[src/rtl/riscv_mc_ctrl.sv]
// riscv_mc_ctrl: multicycle RISC-V control unit that issues ALU operations.
// Each instruction is stepped through fetch / decode / execute / writeback
// states. Outputs are decoded from the state register, and from funct3,
// funct7b5, zero and mem_ready where a state needs them, so the async reset
// drops every enable at once.
//
// Ports:
//   clk, rst_n         clock (rising edge), asynchronous active-low reset
//   i_opcode[6:0]      instr[6:0] from the instruction register
//   i_funct3[2:0]      instr[14:12]
//   i_funct7b5         instr[30]
//   i_zero             ALU zero flag for the current cycle
//   i_mem_ready        memory has completed the current access
//   o_alu_inst         ALU operation (ADD 0000, SUB 0001, AND 0010, OR 0011)
//   o_alu_src_a        00 PC, 01 oldPC, 10 rs1
//   o_alu_src_b        00 rs2, 01 imm, 10 const 4
//   o_result_src       00 ALUOut, 01 read data, 10 ALU result direct
//   o_imm_src          00 I, 01 S, 10 B, 11 J (from opcode in every state)
//   o_adr_src          0 PC, 1 result
//   o_pc_write, o_ir_write, o_reg_write, o_mem_write   write enables
//   o_instr_retire     one-cycle pulse on an instruction's final cycle
//   o_illegal          sticky trap indicator (held until reset)
module riscv_mc_ctrl #(
    parameter int INSTR_WIDTH = 4
) (
    input  logic                   clk,
    input  logic                   rst_n,
    input  logic [6:0]             i_opcode,
    input  logic [2:0]             i_funct3,
    input  logic                   i_funct7b5,
    input  logic                   i_zero,
    input  logic                   i_mem_ready,
    output logic [INSTR_WIDTH-1:0] o_alu_inst,
    output logic [1:0]             o_alu_src_a,
    output logic [1:0]             o_alu_src_b,
    output logic [1:0]             o_result_src,
    output logic [1:0]             o_imm_src,
    output logic                   o_adr_src,
    output logic                   o_pc_write,
    output logic                   o_ir_write,
    output logic                   o_reg_write,
    output logic                   o_mem_write,
    output logic                   o_instr_retire,
    output logic                   o_illegal
);

    localparam logic [3:0] S_RST      = 4'd0;
    localparam logic [3:0] S_FETCH    = 4'd1;
    localparam logic [3:0] S_DECODE   = 4'd2;
    localparam logic [3:0] S_MEMADR   = 4'd3;
    localparam logic [3:0] S_MEMREAD  = 4'd4;
    localparam logic [3:0] S_MEMWB    = 4'd5;
    localparam logic [3:0] S_MEMWRITE = 4'd6;
    localparam logic [3:0] S_EXECR    = 4'd7;
    localparam logic [3:0] S_EXECI    = 4'd8;
    localparam logic [3:0] S_JAL      = 4'd9;
    localparam logic [3:0] S_ALUWB    = 4'd10;
    localparam logic [3:0] S_BEQ      = 4'd11;
    localparam logic [3:0] S_ILLEGAL  = 4'd12;

    localparam logic [6:0] OP_LW  = 7'b0000011;
    localparam logic [6:0] OP_SW  = 7'b0100011;
    localparam logic [6:0] OP_R   = 7'b0110011;
    localparam logic [6:0] OP_I   = 7'b0010011;
    localparam logic [6:0] OP_BEQ = 7'b1100011;
    localparam logic [6:0] OP_JAL = 7'b1101111;

    localparam logic [INSTR_WIDTH-1:0] ALU_ADD = INSTR_WIDTH'(4'b0000);
    localparam logic [INSTR_WIDTH-1:0] ALU_SUB = INSTR_WIDTH'(4'b0001);
    localparam logic [INSTR_WIDTH-1:0] ALU_AND = INSTR_WIDTH'(4'b0010);
    localparam logic [INSTR_WIDTH-1:0] ALU_OR  = INSTR_WIDTH'(4'b0011);

    logic [3:0] r_state;
    logic [3:0] w_next;
    logic       w_f3_ok;

    // Only ADD/SUB (000), OR (110) and AND (111) are implemented for R/I.
    assign w_f3_ok = (i_funct3 == 3'b000) || (i_funct3 == 3'b110) ||
                     (i_funct3 == 3'b111);

    // State register; reset returns to RST immediately, mid-instruction too.
    always_ff @(posedge clk or negedge rst_n) begin
        if (!rst_n) begin
            r_state <= S_RST;
        end else begin
            r_state <= w_next;
        end
    end

    // Next-state logic; unused encodings fall into the absorbing trap.
    always_comb begin
        w_next = S_ILLEGAL;
        case (r_state)
            S_RST:      w_next = S_FETCH;
            S_FETCH:    w_next = i_mem_ready ? S_DECODE : S_FETCH;
            S_DECODE: begin
                case (i_opcode)
                    OP_LW, OP_SW: w_next = S_MEMADR;
                    OP_R:         w_next = w_f3_ok ? S_EXECR : S_ILLEGAL;
                    OP_I:         w_next = w_f3_ok ? S_EXECI : S_ILLEGAL;
                    OP_BEQ:       w_next = (i_funct3 == 3'b000) ? S_BEQ : S_ILLEGAL;
                    OP_JAL:       w_next = S_JAL;
                    default:      w_next = S_ILLEGAL;
                endcase
            end
            S_MEMADR: begin
                // Opcode is re-checked so a corrupted IR cannot slip through.
                if (i_opcode == OP_LW) begin
                    w_next = S_MEMREAD;
                end else if (i_opcode == OP_SW) begin
                    w_next = S_MEMWRITE;
                end else begin
                    w_next = S_ILLEGAL;
                end
            end
            S_MEMREAD:  w_next = i_mem_ready ? S_MEMWB : S_MEMREAD;
            S_MEMWB:    w_next = S_FETCH;
            S_MEMWRITE: w_next = i_mem_ready ? S_FETCH : S_MEMWRITE;
            S_EXECR:    w_next = S_ALUWB;
            S_EXECI:    w_next = S_ALUWB;
            S_JAL:      w_next = S_ALUWB;
            S_ALUWB:    w_next = S_FETCH;
            S_BEQ:      w_next = S_FETCH;
            S_ILLEGAL:  w_next = S_ILLEGAL;
            default:    w_next = S_ILLEGAL;
        endcase
    end

    // Immediate format follows the opcode in every state.
    always_comb begin
        o_imm_src = 2'b00;
        case (i_opcode)
            OP_SW:   o_imm_src = 2'b01;
            OP_BEQ:  o_imm_src = 2'b10;
            OP_JAL:  o_imm_src = 2'b11;
            default: o_imm_src = 2'b00;
        endcase
    end

    // Per-state datapath controls; every field not set by a state stays 0.
    always_comb begin
        o_alu_inst     = ALU_ADD;
        o_alu_src_a    = 2'b00;
        o_alu_src_b    = 2'b00;
        o_result_src   = 2'b00;
        o_adr_src      = 1'b0;
        o_pc_write     = 1'b0;
        o_ir_write     = 1'b0;
        o_reg_write    = 1'b0;
        o_mem_write    = 1'b0;
        o_instr_retire = 1'b0;
        o_illegal      = 1'b0;
        case (r_state)
            S_FETCH: begin
                // PC+4 goes straight back to PC while the IR loads.
                o_alu_src_b  = 2'b10;
                o_result_src = 2'b10;
                o_ir_write   = i_mem_ready;
                o_pc_write   = i_mem_ready;
            end
            S_DECODE: begin
                // oldPC + imm: precomputed branch target lands in ALUOut.
                o_alu_src_a = 2'b01;
                o_alu_src_b = 2'b01;
            end
            S_MEMADR: begin
                o_alu_src_a = 2'b10;
                o_alu_src_b = 2'b01;
            end
            S_MEMREAD: begin
                o_adr_src = 1'b1;
            end
            S_MEMWB: begin
                o_result_src   = 2'b01;
                o_reg_write    = 1'b1;
                o_instr_retire = 1'b1;
            end
            S_MEMWRITE: begin
                o_adr_src      = 1'b1;
                o_mem_write    = 1'b1;
                o_instr_retire = i_mem_ready;
            end
            S_EXECR: begin
                o_alu_src_a = 2'b10;
                case (i_funct3)
                    3'b000:  o_alu_inst = i_funct7b5 ? ALU_SUB : ALU_ADD;
                    3'b111:  o_alu_inst = ALU_AND;
                    3'b110:  o_alu_inst = ALU_OR;
                    default: o_alu_inst = ALU_ADD;
                endcase
            end
            S_EXECI: begin
                // funct7b5 carries immediate bits here, so it never selects SUB.
                o_alu_src_a = 2'b10;
                o_alu_src_b = 2'b01;
                case (i_funct3)
                    3'b111:  o_alu_inst = ALU_AND;
                    3'b110:  o_alu_inst = ALU_OR;
                    default: o_alu_inst = ALU_ADD;
                endcase
            end
            S_JAL: begin
                // Return address oldPC+4 into ALUOut; jump target from ALUOut.
                o_alu_src_a = 2'b01;
                o_alu_src_b = 2'b10;
                o_pc_write  = 1'b1;
            end
            S_ALUWB: begin
                o_reg_write    = 1'b1;
                o_instr_retire = 1'b1;
            end
            S_BEQ: begin
                o_alu_src_a    = 2'b10;
                o_alu_inst     = ALU_SUB;
                o_pc_write     = i_zero;
                o_instr_retire = 1'b1;
            end
            S_ILLEGAL: begin
                o_illegal = 1'b1;
            end
            default: begin
                o_illegal = 1'b0;
            end
        endcase
    end

endmodule

[config.mk]
export PLATFORM = asap7
export DESIGN_NAME = riscv_mc_ctrl
export DESIGN_NICKNAME = d
export VERILOG_FILES = /design/src/rtl/riscv_mc_ctrl.sv
export SDC_FILE = /design/constraint.sdc
export NUM_CORES = 1
export LEC_CHECK = 0
export BUFFER_PORTS_ARGS = -buffer_cell BUFx4_ASAP7_75t_R
export CAP_MARGIN = 5
export CORE_MARGIN = 1
export CORE_UTILIZATION = 35
export CORNER = WC
export DETAILED_ROUTE_END_ITERATION = 10
export PLACE_DENSITY = 0.64
export SETUP_SLACK_MARGIN = 40.0
export SLEW_MARGIN = 40
export SYNTH_ARGS = -nofsm -noshare
export SYNTH_HDL_FRONTEND = slang
export SYNTH_SLANG_ARGS = --single-unit
export TNS_END_PERCENT = 20
[constraint.sdc]
# times in ps, capacitances in fF
create_clock -name clk -period 630 [get_ports clk]
set_clock_uncertainty 15 [all_clocks]
set_input_delay 31.5 -clock clk [delete_from_list [all_inputs] [get_ports clk]]
set_output_delay 31.5 -clock clk [all_outputs]
set_load 10 [all_outputs]
[asap7_excerpts/config.mk]
# Excerpt of asap7/config.mk
# A value set with ?= is a default, which the design's own settings replace.
export DONT_USE_CELLS          = *x1p*_ASAP7* *xp*_ASAP7*
export DONT_USE_CELLS          += SDF* ICG*
export IO_PLACER_H             ?= M4
export IO_PLACER_V             ?= M5
export MIN_ROUTING_LAYER       ?= M2
export MIN_CLK_ROUTING_LAYER   ?= M4
export MAX_ROUTING_LAYER       ?= M7
[asap7_excerpts/tech.lef]
# Excerpt of asap7/lef/asap7_tech_1x_201209.lef
LAYER M2
  TYPE ROUTING ;
  DIRECTION HORIZONTAL ;
  WIDTH 0.018 ;
  PITCH 0.045 0.036 ;
END M2
LAYER M3
  TYPE ROUTING ;
  DIRECTION VERTICAL ;
  PITCH 0.036 ;
  WIDTH 0.018 ;
END M3
LAYER M4
  TYPE ROUTING ;
  DIRECTION HORIZONTAL ;
  PITCH 0.048 ;
  WIDTH 0.024 ;
END M4
LAYER M5
  TYPE ROUTING ;
  DIRECTION VERTICAL ;
  PITCH 0.048 ;
  WIDTH 0.024 ;
END M5
LAYER M6
  TYPE ROUTING ;
  DIRECTION HORIZONTAL ;
  PITCH 0.064 ;
  WIDTH 0.032 ;
END M6
LAYER M7
  TYPE ROUTING ;
  DIRECTION VERTICAL ;
  PITCH 0.064 ;
  WIDTH 0.032 ;
  TYPE ROUTING ;
  DIRECTION VERTICAL ;
END M7
# Excerpt of asap7/lef/asap7sc7p5t_28_R_1x_220121a.lef
SITE asap7sc7p5t
  CLASS CORE ;
  SIZE 0.054 BY 0.270 ;
END asap7sc7p5t
[asap7_excerpts/setRC.tcl]
# Excerpt of asap7/setRC.tcl
# kohm/um and fF/um, for estimates until the routed wires are extracted.
set_layer_rc -layer M2 -resistance 4.62311E-02 -capacitance 1.84542E-01
set_layer_rc -layer M3 -resistance 3.63251E-02 -capacitance 1.53955E-01
set_layer_rc -layer M4 -resistance 2.03083E-02 -capacitance 1.89434E-01
set_layer_rc -layer M5 -resistance 1.93005E-02 -capacitance 1.71593E-01
set_layer_rc -layer M6 -resistance 1.18619E-02 -capacitance 1.76146E-01
set_layer_rc -layer M7 -resistance 1.25311E-02 -capacitance 1.47030E-01
set_wire_rc -signal -resistance 3.23151E-02 -capacitance 1.73323E-01
set_wire_rc -clock -resistance 5.13971E-02 -capacitance 1.44549E-01
[asap7_excerpts/cells.lib]
/* An excerpt, not the whole library; the values are those that the flow read. Cells: for some kinds
   of gate, the type with the most total area after synthesis of the first run. Some cells of the
   worst setup path after layout of the first run are included. Delay tables are given for some arcs
   of that path, cut to the rows and columns near its slews and loads. Where several tables fit an
   arc's edges, the slowest sets its delay; tables that set no delay on this path are left out. The
   other tables are samples, cut to their first index points. All files have the units and
   conditions of the first. Everything else is left out. */
/* asap7/lib/NLDM/asap7sc7p5t_AO_RVT_SS_nldm_211120.lib.gz */
library (asap7sc7p5t_AO_RVT_SS_nldm_211120) {
  delay_model : table_lookup;
  capacitive_load_unit (1,ff);
  leakage_power_unit : "1pW";
  time_unit : "1ps";
  voltage_unit : "1V";
  input_threshold_pct_fall : 50;
  input_threshold_pct_rise : 50;
  nom_temperature : 100;
  nom_voltage : 0.63;
  output_threshold_pct_fall : 50;
  output_threshold_pct_rise : 50;
  slew_lower_threshold_pct_fall : 10;
  slew_lower_threshold_pct_rise : 10;
  slew_upper_threshold_pct_fall : 90;
  slew_upper_threshold_pct_rise : 90;
  operating_conditions (PVT_0P63V_100C) {
    process : 1;
    temperature : 100;
    voltage : 0.63;
  }
  lu_table_template (delay_template_7x7_x1) {
    variable_1 : input_net_transition;
    variable_2 : total_output_net_capacitance;
  }
  cell (AO21x1_ASAP7_75t_R) {
    area : 0.08748;
    leakage_power () {
      value : 1595.57;
    }
    pin (Y) {
      direction : output;
      function : "(A1 * A2) + (B)";
    }
    pin (A1) {
      direction : input;
      capacitance : 0.514506;
    }
    pin (A2) {
      direction : input;
      capacitance : 0.528252;
    }
    pin (B) {
      direction : input;
      capacitance : 0.529141;
    }
  }
  cell (AO22x1_ASAP7_75t_R) {
    area : 0.13122;
    pin (Y) {
      direction : output;
      function : "(A1 * A2) + (B1 * B2)";
      timing () {
        related_pin : "A2";
        timing_sense : positive_unate;
        timing_type : combinational;
        when : "(A1 * !B1 * B2)";
        cell_rise (delay_template_7x7_x1) {
          index_1 ("40, 80, 160");
          index_2 ("0.72, 1.44");
          values ( \
            "42.3269, 48.0296", \
            "52.6778, 58.537", \
            "67.1103, 73.2224" \
          );
        }
      }
    }
    pin (A1) {
      direction : input;
      capacitance : 0.347415;
    }
    pin (A2) {
      direction : input;
      capacitance : 0.380679;
    }
    pin (B1) {
      direction : input;
      capacitance : 0.36981;
    }
    pin (B2) {
      direction : input;
      capacitance : 0.395381;
    }
  }
}
/* asap7/lib/NLDM/asap7sc7p5t_INVBUF_RVT_SS_nldm_220122.lib.gz */
library (asap7sc7p5t_INVBUF_RVT_SS_nldm_211120) {
  lu_table_template (delay_template_7x7_x1) {
    variable_1 : input_net_transition;
    variable_2 : total_output_net_capacitance;
  }
  cell (BUFx4_ASAP7_75t_R) {
    area : 0.10206;
    pin (Y) {
      direction : output;
      function : "A";
      timing () {
        related_pin : "A";
        timing_sense : positive_unate;
        timing_type : combinational;
        cell_rise (delay_template_7x7_x1) {
          index_1 ("20, 40");
          index_2 ("2.88, 5.76, 11.52");
          values ( \
            "38.878, 44.8562, 55.1494", \
            "46.5593, 52.5005, 62.7893" \
          );
        }
      }
    }
    pin (A) {
      direction : input;
      capacitance : 0.511385;
    }
  }
  cell (INVx3_ASAP7_75t_R) {
    area : 0.0729;
    pin (Y) {
      direction : output;
      function : "!A";
      timing () {
        related_pin : "A";
        timing_sense : negative_unate;
        timing_type : combinational;
        cell_rise (delay_template_7x7_x1) {
          index_1 ("80, 160");
          index_2 ("2.88, 5.76, 11.52");
          values ( \
            "29.1648, 40.5314, 56.9898", \
            "38.4913, 54.226, 77.2966" \
          );
        }
      }
    }
    pin (A) {
      direction : input;
      capacitance : 1.64217;
    }
  }
}
/* asap7/lib/NLDM/asap7sc7p5t_OA_RVT_SS_nldm_211120.lib.gz */
library (asap7sc7p5t_OA_RVT_SS_nldm_211120) {
  cell (OA21x2_ASAP7_75t_R) {
    area : 0.10206;
    leakage_power () {
      value : 2495.68;
    }
    pin (Y) {
      direction : output;
      function : "(A1 * B) + (A2 * B)";
    }
    pin (A1) {
      direction : input;
      capacitance : 0.513005;
    }
    pin (A2) {
      direction : input;
      capacitance : 0.542924;
    }
    pin (B) {
      direction : input;
      capacitance : 0.531608;
    }
  }
}
/* asap7/lib/NLDM/asap7sc7p5t_SEQ_RVT_SS_nldm_220123.lib */
library (asap7sc7p5t_SEQ_RVT_SS_nldm_220123) {
  lu_table_template (delay_template_7x7) {
    variable_1 : input_net_transition;
    variable_2 : total_output_net_capacitance;
  }
  power_lut_template (passive_power_template_7x1) {
    variable_1 : input_transition_time;
  }
  cell (DFFASRHQNx1_ASAP7_75t_R) {
    area : 0.37908;
    leakage_power () {
      value : 4004.39;
    }
    pin (QN) {
      direction : output;
      function : "IQN";
      timing () {
        related_pin : "CLK";
        timing_sense : non_unate;
        timing_type : rising_edge;
        cell_fall (delay_template_7x7) {
          index_1 ("10, 20");
          index_2 ("2.88, 5.76, 11.52");
          values ( \
            "105.75, 126.286, 158.988", \
            "109.433, 129.978, 162.66" \
          );
        }
      }
    }
    pin (CLK) {
      direction : input;
      capacitance : 0.433982;
      internal_power () {
        when : "(!D * !RESETN * !SETN * !QN)";
        rise_power (passive_power_template_7x1) {
          index_1 ("5, 10");
          values ( \
            "0.212268, 0.210696" \
          );
        }
      }
    }
    pin (D) {
      direction : input;
      capacitance : 0.527811;
    }
    pin (RESETN) {
      direction : input;
      capacitance : 0.704025;
    }
    pin (SETN) {
      direction : input;
      capacitance : 1.02641;
    }
    ff (IQN,IQNN) {
      clear : "!SETN";
      clocked_on : "CLK";
      next_state : "!D";
      preset : "!RESETN";
    }
  }
}
/* asap7/lib/NLDM/asap7sc7p5t_SIMPLE_RVT_SS_nldm_211120.lib.gz */
library (asap7sc7p5t_SIMPLE_RVT_SS_nldm_211120) {
  lu_table_template (delay_template_7x7_x1) {
    variable_1 : input_net_transition;
    variable_2 : total_output_net_capacitance;
  }
  cell (AND3x1_ASAP7_75t_R) {
    area : 0.08748;
    leakage_power () {
      value : 1507.8;
    }
    pin (Y) {
      direction : output;
      function : "(A * B * C)";
      timing () {
        related_pin : "A";
        timing_sense : positive_unate;
        timing_type : combinational;
        cell_rise (delay_template_7x7_x1) {
          index_1 ("40, 80");
          index_2 ("1.44, 2.88");
          values ( \
            "48.0964, 58.3239", \
            "57.2655, 67.7861" \
          );
        }
      }
    }
    pin (A) {
      direction : input;
      capacitance : 0.548668;
    }
    pin (B) {
      direction : input;
      capacitance : 0.511133;
    }
    pin (C) {
      direction : input;
      capacitance : 0.510343;
    }
  }
  cell (AND3x2_ASAP7_75t_R) {
    area : 0.10206;
    pin (Y) {
      direction : output;
      function : "(A * B * C)";
      timing () {
        related_pin : "C";
        timing_sense : positive_unate;
        timing_type : combinational;
        cell_rise (delay_template_7x7_x1) {
          index_1 ("10, 20, 40");
          index_2 ("1.44, 2.88");
          values ( \
            "42.6967, 49.3225", \
            "44.7684, 51.4141", \
            "48.6515, 55.1477" \
          );
        }
      }
    }
    pin (A) {
      direction : input;
      capacitance : 0.548068;
    }
    pin (B) {
      direction : input;
      capacitance : 0.509482;
    }
    pin (C) {
      direction : input;
      capacitance : 0.542222;
    }
  }
}
# Word-level counts from Yosys, hierarchy flattened
# Index checks and enable logic that the tools add are counted.
# word_totals
regBits	4
in_bits	15
out_inout_bits	19
elab_cells	60
# op_classes
eq_ne	20
n_mux	25
n_reduce_logical	14
# ops
op	n
4-bit case mux with 7 select lines	1
4-bit equality test, second input constant	5
4-bit case mux with 5 select lines	1
2-bit case mux with 3 select lines	3
4-bit by 3-bit equality test with 1-bit output, second input constant	4
2-bit case mux with 2 select lines	4
7-bit by 6-bit equality test with 1-bit output, second input constant	2
7-bit equality test, second input constant	2
4-bit two-way mux	3
2-bit OR reduction	5
3-bit two-way mux	3
3-bit OR reduction	3
4-bit by 2-bit equality test with 1-bit output, second input constant	2
4-bit OR reduction	2
7-bit by 2-bit equality test with 1-bit output, second input constant	1
7-bit by 5-bit equality test with 1-bit output, second input constant	1
1-bit two-way mux	7
3-bit equality test, second input constant	2
4-bit by 1-bit equality test with 1-bit output, second input constant	1
4-bit logical NOT	1
3-bit logical NOT	1
1-bit case mux with 3 select lines	1
1-bit logical OR	2
2-bit two-way mux	1
1-bit case mux with 2 select lines	1

# Logic depth before layout (Yosys ltp)
# Gate-level depths: netlist of the first run.
# depth
ltp_word	6
ltp_mapped	6
mapped_depth_nobuf	5

# Worst setup path after synthesis of the first run
# OpenSTA, ideal clock, no wires.
# synth_path
path_kind	register -> output
startpoint	reg r_state[2]
endpoint	out o_alu_inst[0]
t_arrival_ps	411.4
required_time_ps	583.5
slack_ps	172.0
stages_incl_launch_ff	7
n_path_buf	1
cell_sequence	DFFASRHQNx1 > INVx1 > AND2x2 > AO22x1 > AND3x2 > AO32x1 > BUFx3
# synth_between
elab_chain_len	2
elab_cells_between_ends	4
cone_classes	eq/ne (3); mux (1)
# synth_rtl
element	line_no	rtl
start: declaration	73	logic [3:0] r_state;
start signal: assignment	86	r_state <= w_next;
4-bit equality test or 4-bit by 3-bit equality test with 1-bit output (tied branches)	153	case (r_state)
2-bit case mux with 3 select lines *	153	
end: declaration	33	output logic [INSTR_WIDTH-1:0] o_alu_inst,
# Every way passes the cells marked *; elsewhere a longest branch is shown, timed or not.

# Final worst setup path of the first run
# layout_path
startpoint	reg r_state[3]
endpoint	out o_alu_inst[0]
# Same word-level chain as after synthesis.

# Cells and area after synthesis of the first run, for the excerpt's cell types
# synth_cell_usage
cell_type	n	area_um2
DFFASRHQNx1	4	1.516
AO21x1	17	1.487
AND3x1	13	1.137
OA21x2	6	0.612
INVx3	2	0.146
AO22x1	1	0.131
AND3x2	1	0.102
types not in the excerpt (18)	55	4.709
all cells	99	9.842

# Worst setup path after layout of the first run, arc by arc
# Extracted parasitics: loads include the wires, and delays are computed at the effective capacitance, not at the whole load.
# layout_launch
path_kind	register -> output
launch_clock_arrival_ps	49.5
# layout_path_arcs
cell_type	arc	edge_in_out	wire_delay_in_ps	input_transition_ps	load_cap_fF	cell_delay_ps	out_arrival_ps
DFFASRHQNx1	CLK -> QN	rise -> fall	0.0	14.3	9.51	148.8	198.3
INVx3	A -> Y	fall -> rise	0.7	127.9	5.85	48.8	247.8
AND3x1	A -> Y	rise -> rise	0.6	61.2	2.34	59.4	307.8
AO22x1	A2 -> Y	rise -> rise	0.1	45.3	0.86	44.8	352.6
AND3x2	C -> Y	rise -> rise	0.1	22.5	1.18	44.1	396.8
AO32x1	B1 -> Y	rise -> rise	0.1	20.5	0.72	37.8	434.7
BUFx4	A -> Y	rise -> rise	0.1	21.6	10.21	53.0	487.7
# layout_path_end
t_arrival_ps	488.6
required_time_ps	583.5
slack_ps	94.9

==> impl_metrics.csv, run 1 <==
group,metric,value,unit
status,status,"complete, no violations",
die,die_area,53.32,µm²
timing,tns,0,ps
clock_tree,cts_tree,"done",
timing,fin_crit_sh,84.94,%
critical_path,reg2reg_to,"r_state[1]$_DFF_PN0_",
die,initial_core_util,36.62,%
synth,synthCells,99,
final_layout,largest_reg_flops,4,
clock_tree,clk_latency,49,ps
routing,avgViaCountPerCell,5.645,
synth,synth_area_leaders,"DFFASRHQNx1 15%, AO21x1 15%, AND3x1 12%, AND2x2 8.0%, OA21x2 6.2%",
placement,gp_congestion,0.5045,
clock_tree,cts_resized,0,
timing,slew_viol_final,0,
timing,finalSetupViolCount,0,
timing,maxSlewHeadroom,50.62,%
clock_tree,ctsRootBufferMaster,"BUFx2",
clock_tree,clock-sinks,4,
pwr,p_total,0.1212,mW
critical_path,required,584,ps
placement,place_ws,154.5,ps
final_layout,area.growth.synth_to_final,42.67,%
critical_path,critPathMaxFanout,13,
global_routing,grt_usage,5.911,%
final_layout,nets,148,
pwr,p_per_area,8631,nW/µm²
routing,post_drt_wl_per_cell,1.420,µm
placement,hpwl,199.3,µm
critical_path,crit_type,"register to output pin",
timing,layout_setup_ws,94.89,ps
global_routing,grt_max_degree,15,
synth,synth_top_area_share,15.41,%
final_layout,top_regs,"r_state (4)",
pwr,ir_drop,4.941,mV
synth,synth_flop_cell,"DFFASRHQNx1",
clock_tree,h-tree-depth,1,
timing,hold_viol_final,0,
critical_path,startpoint,"r_state[3]$_DFF_PN0_",
synth,synth_area,9.841,µm²
clock_tree,clockBufferDepth,2,
timing,fin_hold_ws,12.93,ps
final_layout,largest-register,"r_state",
synth,ys_warn_count,1,
critical_path,worst_r2r_path_depth,5,
routing,drt_iter0_drc,27,
die,coreArea,26.87,µm²
synth,synth.distinct_cells,25,
routing,num_vias,954,
critical_path,worst-endpoint-arrival,489,ps
routing,drt-total-wl,240,µm
critical_path,r2r_slack,209,ps
critical_path,r2r_start,"r_state[3]$_DFF_PN0_",
placement,numPortBuffers,31,
critical_path,crit_end,"o_alu_inst[0]",
timing,fmax,1869,MHz
timing,worstMarginPinSlew,158.0,ps
run,drv_cap,0,
global_routing,grt_pass1_vias,945,
die,rows,19,
timing,rsz0062_at_grt,"no",
pwr,leakage,190.4,nW
routing,ant_nets,0,
global_routing,grt_pass1_wl,414,µm
synth,syn_avg_cell_area,0.09940,µm²
synth,async_flop_share,100.0,%
min_path,hold_path_class,"input port to asynchronous set/reset pin",
global_routing,overflow,0,
clock_tree,tritoncts.num_buffers,3,
synth,yosysSeqAreaShare,15.41,%
synth,synth_most_common_cell,"AO21x1",
routing,drc,0,
final_layout,drive_gt1_share,45.80,%
critical_path,end_kind,"output pin",
clock_tree,path_clk_slew,14,ps
die,ioPinCount,34,
synth,ys_seq_elements,4,
synth,yosysTopAreaCell,"DFFASRHQNx1",
timing,post-route-min-period,535.1,ps
final_layout,num_antenna_cells,0,
routing,drt-pass1-iter-count,3,
critical_path,setup.worst_path.start_class,"register",
die,dieHeight,7.302,µm
synth,synth_common_cells,"17 x AO21x1, 13 x AND3x1, 10 x INVx1",
die,die-width,7.302,µm
==> worst max-delay path, stage by stage (launching register included) <==
cell	delay (ps)
DFFASRHQNx1	149
INVx3	49
AND3x1	59
AO22x1	45
AND3x2	44
AO32x1	38
BUFx4	53
==> cells in the final DEF, fill, tap and decap left out <==
master       instances
AOI221x1             1
AO32x1               2
TIELOx1              2
TIEHIx1              4
NOR2x1               1
AOI211x1             1
NAND2x1              4
OA211x2              1
OR3x1                4
DFFASRHQNx1          4
AND4x1               2
INVx3                2
OR4x1                4
BUFx4               31
OA21x2               6
AND3x1              13
OA22x2               2
AO22x1               1
INVx1               10
OR2x2                2
AND3x2               1
BUFx2                6
AND2x2               9
AO21x1              17
OAI21x1              1
==> worst min-delay path by stage <==
stage,depth (start not counted),startpoint,slack [ps],end
CTS,3,rst_n,12,r_state[1]$_DFF_PN0_
detailed placement,1,rst_n,18,r_state[2]$_DFF_PN0_
floorplan,0,rst_n,-12,r_state[0]$_DFF_PN0_
finish,3,rst_n,13,r_state[3]$_DFF_PN0_
global route,3,rst_n,13,r_state[3]$_DFF_PN0_
global placement,1,rst_n,18,r_state[2]$_DFF_PN0_
==> cell type report <==
cell class	count	area (µm²)
clock buffers	3	0.2187
fillers	172	12.83
inverters	12	0.5832
multi-input cells	72	6.969
flip-flops and latches	4	1.516
well taps	38	1.108
tie cells	6	0.2624
repair buffers	34	3.383
==> per-stage QoR <==
stage / util (%) / cell area [µm²] / std cells
floorplan: - / 10.02 / 103
global placement: 50.90 / 13.68 / 164
detailed placement: 50.90 / 13.68 / 164
CTS: 52.25 / 14.04 / 169
global route: 52.25 / 14.04 / 169
finish: 52.25 / 14.04 / 169
==> report_power, final <==
group / internal, mW / switching [mW] / leakage (nW)
Combinational: 0.0394 / 0.0573 / 178
Sequential: 0.0102 / 0.00813 / 9.26
Clock: 0.00372 / 0.00219 / 2.83
Total: 0.0534 / 0.0676 / 190
==> layer usage <==
metal | part of all wire [%] | wire length (µm) | track usage [%] | vias up
M2 | 37 | 88 | 12.77 | 481
M5 | 3.3 | 8 | 1.744 | 0
M1 | - | - | - | 405
M6 | 0 | 0 | 0 | 0
M4 | 13 | 30 | 2.600 | 12
M3 | 47 | 113 | 11.71 | 56
M7 | 0 | 0 | 0 | -
==> cell families (layout without fill, tap and decap cells) <==
group           Yosys count  after routing  share of synthesized area [%]
simple gates             40             40                          36.59
compound gates           32             32                          34.22
buf+inv                  21             49                          12.89
flops                     4              4                          15.41
other cells               2              6                         0.8889
==> what timing repair did <==
item                                   4_1_cts  5_1_grt
endpoints found under the hold margin        4        0
setup buffers                                0        0
hold buffers                                 2        0
Power figures use the tool's default switching activity.
==> run 2, diff against run 1 <==
Clock period 630 ps to 520 ps, I/O delays scaled along.
==> run 2 against run 1 <==
Against the previous run:
- clock power up 20%
- via count increased by 5.8%
- register-to-register slack lost 92 ps
- sequential share of layout area down 0.28 points
- combinational power increased by 32%
- first-iteration DRC count fell by 3.7%
- largest cell class unchanged
- non-clock buffer count up 5
- count of clock-buffer cells in the layout unchanged
- hold slack worse by 5.2 ps
- utilization increased by 1.4 points
- flip-flop and latch count stayed put
- highest routed layer unchanged
==> impl_metrics.csv, run 2 (synthesis gave the netlist of run 1 again) <==
group,metric,value,unit
critical_path,r2r_slack,116,ps
timing,slew_viol_final,0,
placement,hpwl,199.8,µm
clock_tree,clockBufferDepth,2,
routing,top_layer,"M5",
routing,wl_m4,28,µm
die,initial_core_util,36.62,%
routing,wl_m2,89,µm
critical_path,startpoint,"r_state[3]$_DFF_PN0_",
final_layout,area.growth.synth_to_final,46.53,%
clock_tree,cts_tree,"done",
clock_tree,clock-sinks,4,
routing,post_drt_wl_per_cell,1.402,µm
clock_tree,ctsRootBufferMaster,"BUFx2",
critical_path,end_kind,"output pin",
timing,hold_viol_final,0,
die,die_area,53.32,µm²
routing,ant_nets,0,
timing,worstMarginPinSlew,92.39,ps
critical_path,setup.worst_path.start_class,"register",
routing,drt_iter0_drc,26,
clock_tree,clk_latency,49,ps
timing,rsz0062_at_grt,"no",
routing,avgViaCountPerCell,5.799,
critical_path,worst_r2r_path_depth,5,
timing,fmax,2156,MHz
timing,fin_crit_sh,89.21,%
clock_tree,tritoncts.num_buffers,3,
global_routing,overflow,0,
timing,fin_hold_ws,7.731,ps
final_layout,multi_input_area,6.969,µm²
timing,finalSetupViolCount,0,
final_layout,layout_commonest_cell,"BUFx4",
timing,post-route-min-period,463.9,ps
final_layout,nFillCells,162,
clock_tree,path_clk_slew,14,ps
final_layout,top_regs,"r_state (4)",
placement,place_ws,88.81,ps
critical_path,critPathMaxFanout,9,
global_routing,grt_max_degree,15,
final_layout,finalCoreUtilization,53.66,%
routing,drt-pass1-iter-count,3,
min_path,hold_path_class,"input port to asynchronous set/reset pin",
routing,drc,0,
pwr,p_per_area,10480,nW/µm²
final_layout,regArea,1.516,µm²
critical_path,crit_type,"register to output pin",
die,dieHeight,7.302,µm
final_layout,mostFrequentLayoutCells,"31 x BUFx4, 17 x AO21x1, 13 x AND3x1",
final_layout,nets,153,
routing,wl_m3,115,µm
routing,num_vias,1009,
final_layout,largest_reg_flops,4,
final_layout,largest-register,"r_state",
placement,gp_congestion,0.5015,
timing,maxSlewHeadroom,71.13,%
global_routing,grt_usage,6.096,%
global_routing,grt_pass1_wl,417,µm
final_layout,drive_gt1_share,47.79,%
run,drv_cap,0,
pwr,ir_drop,5.771,mV
critical_path,reg2reg_to,"r_state[1]$_DFF_PN0_",
critical_path,cp_cell_sequence,"INVx3, AND3x1, AO22x1, AND3x2, AO32x1, BUFx4",
routing,drt-total-wl,244,µm
critical_path,required,479,ps
critical_path,r2r_start,"r_state[0]$_DFF_PN0_",
critical_path,max_stage_delay,101,ps
die,ioPinCount,34,
timing,layout_setup_ws,56.12,ps
clock_tree,h-tree-depth,1,
critical_path,crit_end,"o_alu_inst[0]",
critical_path,slowest_stage,"DFFASRHQNx1",
die,die-width,7.302,µm
die,coreArea,26.87,µm²
timing,tns,0,ps
global_routing,grt_pass1_vias,961,
critical_path,worst-endpoint-arrival,423,ps
die,rows,19,
final_layout,num_antenna_cells,0,
pwr,p_total,0.1511,mW
pwr,leakage,195.6,nW
status,status,"complete, no violations",
placement,numPortBuffers,31,
-- run 2: cell types whose count changed in the layout (fill, tap and decap cells not counted), sizes merged --
cell,change
BUF,+5
-- run 2: repair_timing --
action	in CTS	in global routing
gates resized for setup	0	0
endpoints found under the hold margin	4	0
endpoints found under the setup margin	1	0
hold buffers	2	0
setup buffers	3	0
-- run 2: critical path: cells and delay by family (launching register included) --
kind                   cells  cell delay (ps)
DFF                        1              101
and+or+nand+nor            2              101
AOI/OAI and AO/OA          2               83
buffers and inverters      2               87
-- run 2: area by class of cell --
| class | instances | share of cell area [%] |
|---|---|---|
| clock buffers | 3 | 1.517 |
| tie cells | 6 | 1.820 |
| flip-flops and latches | 4 | 10.52 |
| well taps | 38 | 7.685 |
| repair buffers | 39 | 26.09 |
| multi-input cells | 72 | 48.33 |
| inverters | 12 | 4.044 |
-- run 2: power by group --
| part | leakage [nW] | switching, mW | internal, mW |
|---|---|---|---|
| logic | 184 | 0.0764 | 0.0511 |
| registers | 9.26 | 0.00386 | 0.0124 |
| clock network | 2.83 | 0.00261 | 0.00451 |
-- run 2: how the worst min path moves through the flow --
stage	startpoint	to	slack (ps)
6_report	rst_n	r_state[0]$_DFF_PN0_	8
3_3_place_gp	rst_n	r_state[0]$_DFF_PN0_	12
2_1_floorplan	rst_n	r_state[0]$_DFF_PN0_	-17
5_1_grt	rst_n	r_state[0]$_DFF_PN0_	8
3_5_place_dp	rst_n	r_state[0]$_DFF_PN0_	12
4_1_cts	rst_n	r_state[0]$_DFF_PN0_	8
-- run 2: per-stage QoR --
stage | area (µm²) | cells
floorplan | 10.02 | 103
global placement | 13.82 | 166
detailed placement | 13.82 | 166
CTS | 14.42 | 174
global route | 14.42 | 174
finish | 14.42 | 174
-- run 2: metal layers --
| metal | vias to the layer above | global-route usage [%] |
|---|---|---|
| M7 | - | 0 |
| M6 | 0 | 0 |
| M5 | 0 | 2.658 |
| M4 | 13 | 2.843 |
| M3 | 63 | 11.53 |
| M2 | 518 | 12.93 |
| M1 | 415 | - |
==> run 3, diff against run 2 <==
==> constraint.sdc (replaced) <==
# times in ps, capacitances in fF
create_clock -name clk -period 520 [get_ports clk]
set_clock_uncertainty 15 [all_clocks]
set_input_delay 52 -clock clk [delete_from_list [all_inputs] [get_ports clk]]
set_output_delay 52 -clock clk [all_outputs]
set_load 10 [all_outputs]
==> run 3 against run 2 <==
Against the previous run:
- maximum frequency down 0.59%
- sequential power up 4%
- critical path depth unchanged
- utilization up 0.60 points
- total power up 1.9%
- clock power up 0.6%
- critical path type unchanged
==> impl_metrics.csv, run 3 (synthesis gave the netlist of run 1 again) <==
group,metric,value,unit
timing,slew_viol_final,0,
critical_path,required,453,ps
routing,num_vias,995,
final_layout,top_regs,"r_state (4)",
routing,ant_nets,0,
critical_path,r2r_slack,101,ps
final_layout,area.growth.synth_to_final,48.16,%
timing,post-route-min-period,466.6,ps
global_routing,grt_pass1_wl,393,µm
global_routing,grt_max_degree,15,
final_layout,largest_reg_flops,4,
clock_tree,h-tree-depth,1,
pwr,leakage,197.8,nW
pwr,ir_drop,5.853,mV
pwr,p_total,0.1539,mW
die,dieHeight,7.302,µm
timing,maxSlewHeadroom,72.11,%
clock_tree,clk_latency,50,ps
final_layout,num_antenna_cells,0,
timing,fin_crit_sh,89.74,%
global_routing,overflow,0,
placement,dp_cells,167,
clock_tree,ctsRootBufferMaster,"BUFx2",
die,die-width,7.302,µm
die,ioPinCount,34,
critical_path,setup.worst_path.start_class,"register",
final_layout,drive_gt1_share,49.28,%
routing,drt-pass1-iter-count,3,
critical_path,cp_cell_sequence,"INVx3, AND3x1, AO22x1, AND3x2, AO32x1, BUFx4f",
critical_path,slowest_stage,"DFFASRHQNx1",
die,rows,19,
routing,drt_iter0_drc,31,
clock_tree,clockBufferDepth,2,
timing,layout_setup_ws,53.37,ps
run,drv_cap,0,
critical_path,crit_type,"register to output pin",
timing,hold_viol_final,0,
final_layout,layout_commonest_cell,"BUFx4",
critical_path,end_kind,"output pin",
timing,rsz0062_at_grt,"no",
final_layout,stdcell_count,176,
clock_tree,clock-sinks,4,
global_routing,grt_usage,5.701,%
critical_path,max_stage_delay,107,ps
timing,finalSetupViolCount,0,
die,coreArea,26.87,µm²
clock_tree,tritoncts.num_buffers,3,
routing,drc,0,
routing,avgViaCountPerCell,5.653,
timing,fmax,2143,MHz
final_layout,nets,155,
pwr,p_per_area,10550,nW/µm²
clock_tree,path_clk_slew,14,ps
die,initial_core_util,36.62,%
placement,numPortBuffers,31,
critical_path,worst-endpoint-arrival,400,ps
critical_path,reg2reg_to,"r_state[0]$_DFF_PN0_",
routing,drt-total-wl,239,µm
placement,place_ws,73.95,ps
routing,post_drt_wl_per_cell,1.358,µm
final_layout,largest-register,"r_state",
status,status,"complete, no violations",
clock_tree,cts_tree,"done",
placement,hpwl,195,µm
critical_path,worst_r2r_path_depth,6,
min_path,hold_path_class,"input port to asynchronous set/reset pin",
timing,worstMarginPinSlew,89.26,ps
critical_path,r2r_start,"r_state[1]$_DFF_PN0_",
timing,tns,0,ps
final_layout,nFillCells,177,
final_layout,mostFrequentLayoutCells,"30 x BUFx4, 17 x AO21x1, 13 x AND3x1, 13 x BUFx2",
die,die_area,53.32,µm²
timing,fin_hold_ws,5.987,ps
critical_path,critPathMaxFanout,4,
global_routing,grt_pass1_vias,964,
placement,gp_congestion,0.4962,
==> run 3: worst max path at each step <==
stage / start / to / slack, ps / cells after the start
floorplan: r_state[2]$_DFF_PN0_ / o_alu_inst[0] / 42 / 6
global placement: r_state[0]$_DFF_PN0_ / o_alu_inst[0] / 80 / 5
detailed placement: r_state[0]$_DFF_PN0_ / o_alu_inst[0] / 74 / 5
CTS: r_state[3]$_DFF_PN0_ / o_alu_inst[0] / 46 / 6
global route: r_state[1]$_DFF_PN0_ / o_instr_retire / 41 / 6
finish: r_state[3]$_DFF_PN0_ / o_alu_inst[0] / 53 / 6
==> run 3: timing repair <==
| item | in CTS | in global routing |
|---|---|---|
| hold endpoints to repair | 4 | 0 |
| setup buffers | 5 | 0 |
| hold buffers | 1 | 0 |
| gates resized for setup | 1 | 1 |
| setup endpoints to repair | 2 | 1 |
==> run 3: stage by stage <==
| step | cell area, µm² | utilization (%) |
|---|---|---|
| final | 14.58 | 54.26 |
| after global routing | 14.58 | 54.26 |
| after CTS | 14.57 | 54.21 |
| after detailed placement | 13.89 | 51.71 |
| after global placement | 13.89 | 51.71 |
| after floorplan | 10.02 | - |
==> run 3: worst max-delay path, delay by kind of cell (launching register included) <==
| family | cells | cell delay [ps] |
|---|---|---|
| flops | 1 | 107 |
| simple gates | 2 | 93 |
| compound gates | 2 | 86 |
| buf+inv | 2 | 61 |
==> run 3: report_power, final <==
part | internal, mW | leakage, nW | switching, mW | total, mW
sequential | 0.0124 | 9.26 | 0.00458 | 0.0170
clock | 0.00451 | 2.83 | 0.00265 | 0.00716
combinational | 0.0529 | 186 | 0.0767 | 0.130
==> run 3: cell type report <==
type	instances	area, µm²	area share [%]
clock buffer	3	0.2187	1.500
timing repair buffer	41	3.907	26.80
tap	38	1.108	7.600
tie	6	0.2624	1.800
sequential	4	1.516	10.40
inverter	12	0.5978	4.100
multi-input combinational	72	6.969	47.80
==> run 3: per-layer routing <==
layer	vias to the layer above	track usage, %	wire [µm]
M1	419	-	-
M2	501	11.91	89
M3	63	11.65	113
M4	12	2.600	30
M5	0	1.578	6
M6	0	0	0
M7	-	0	0
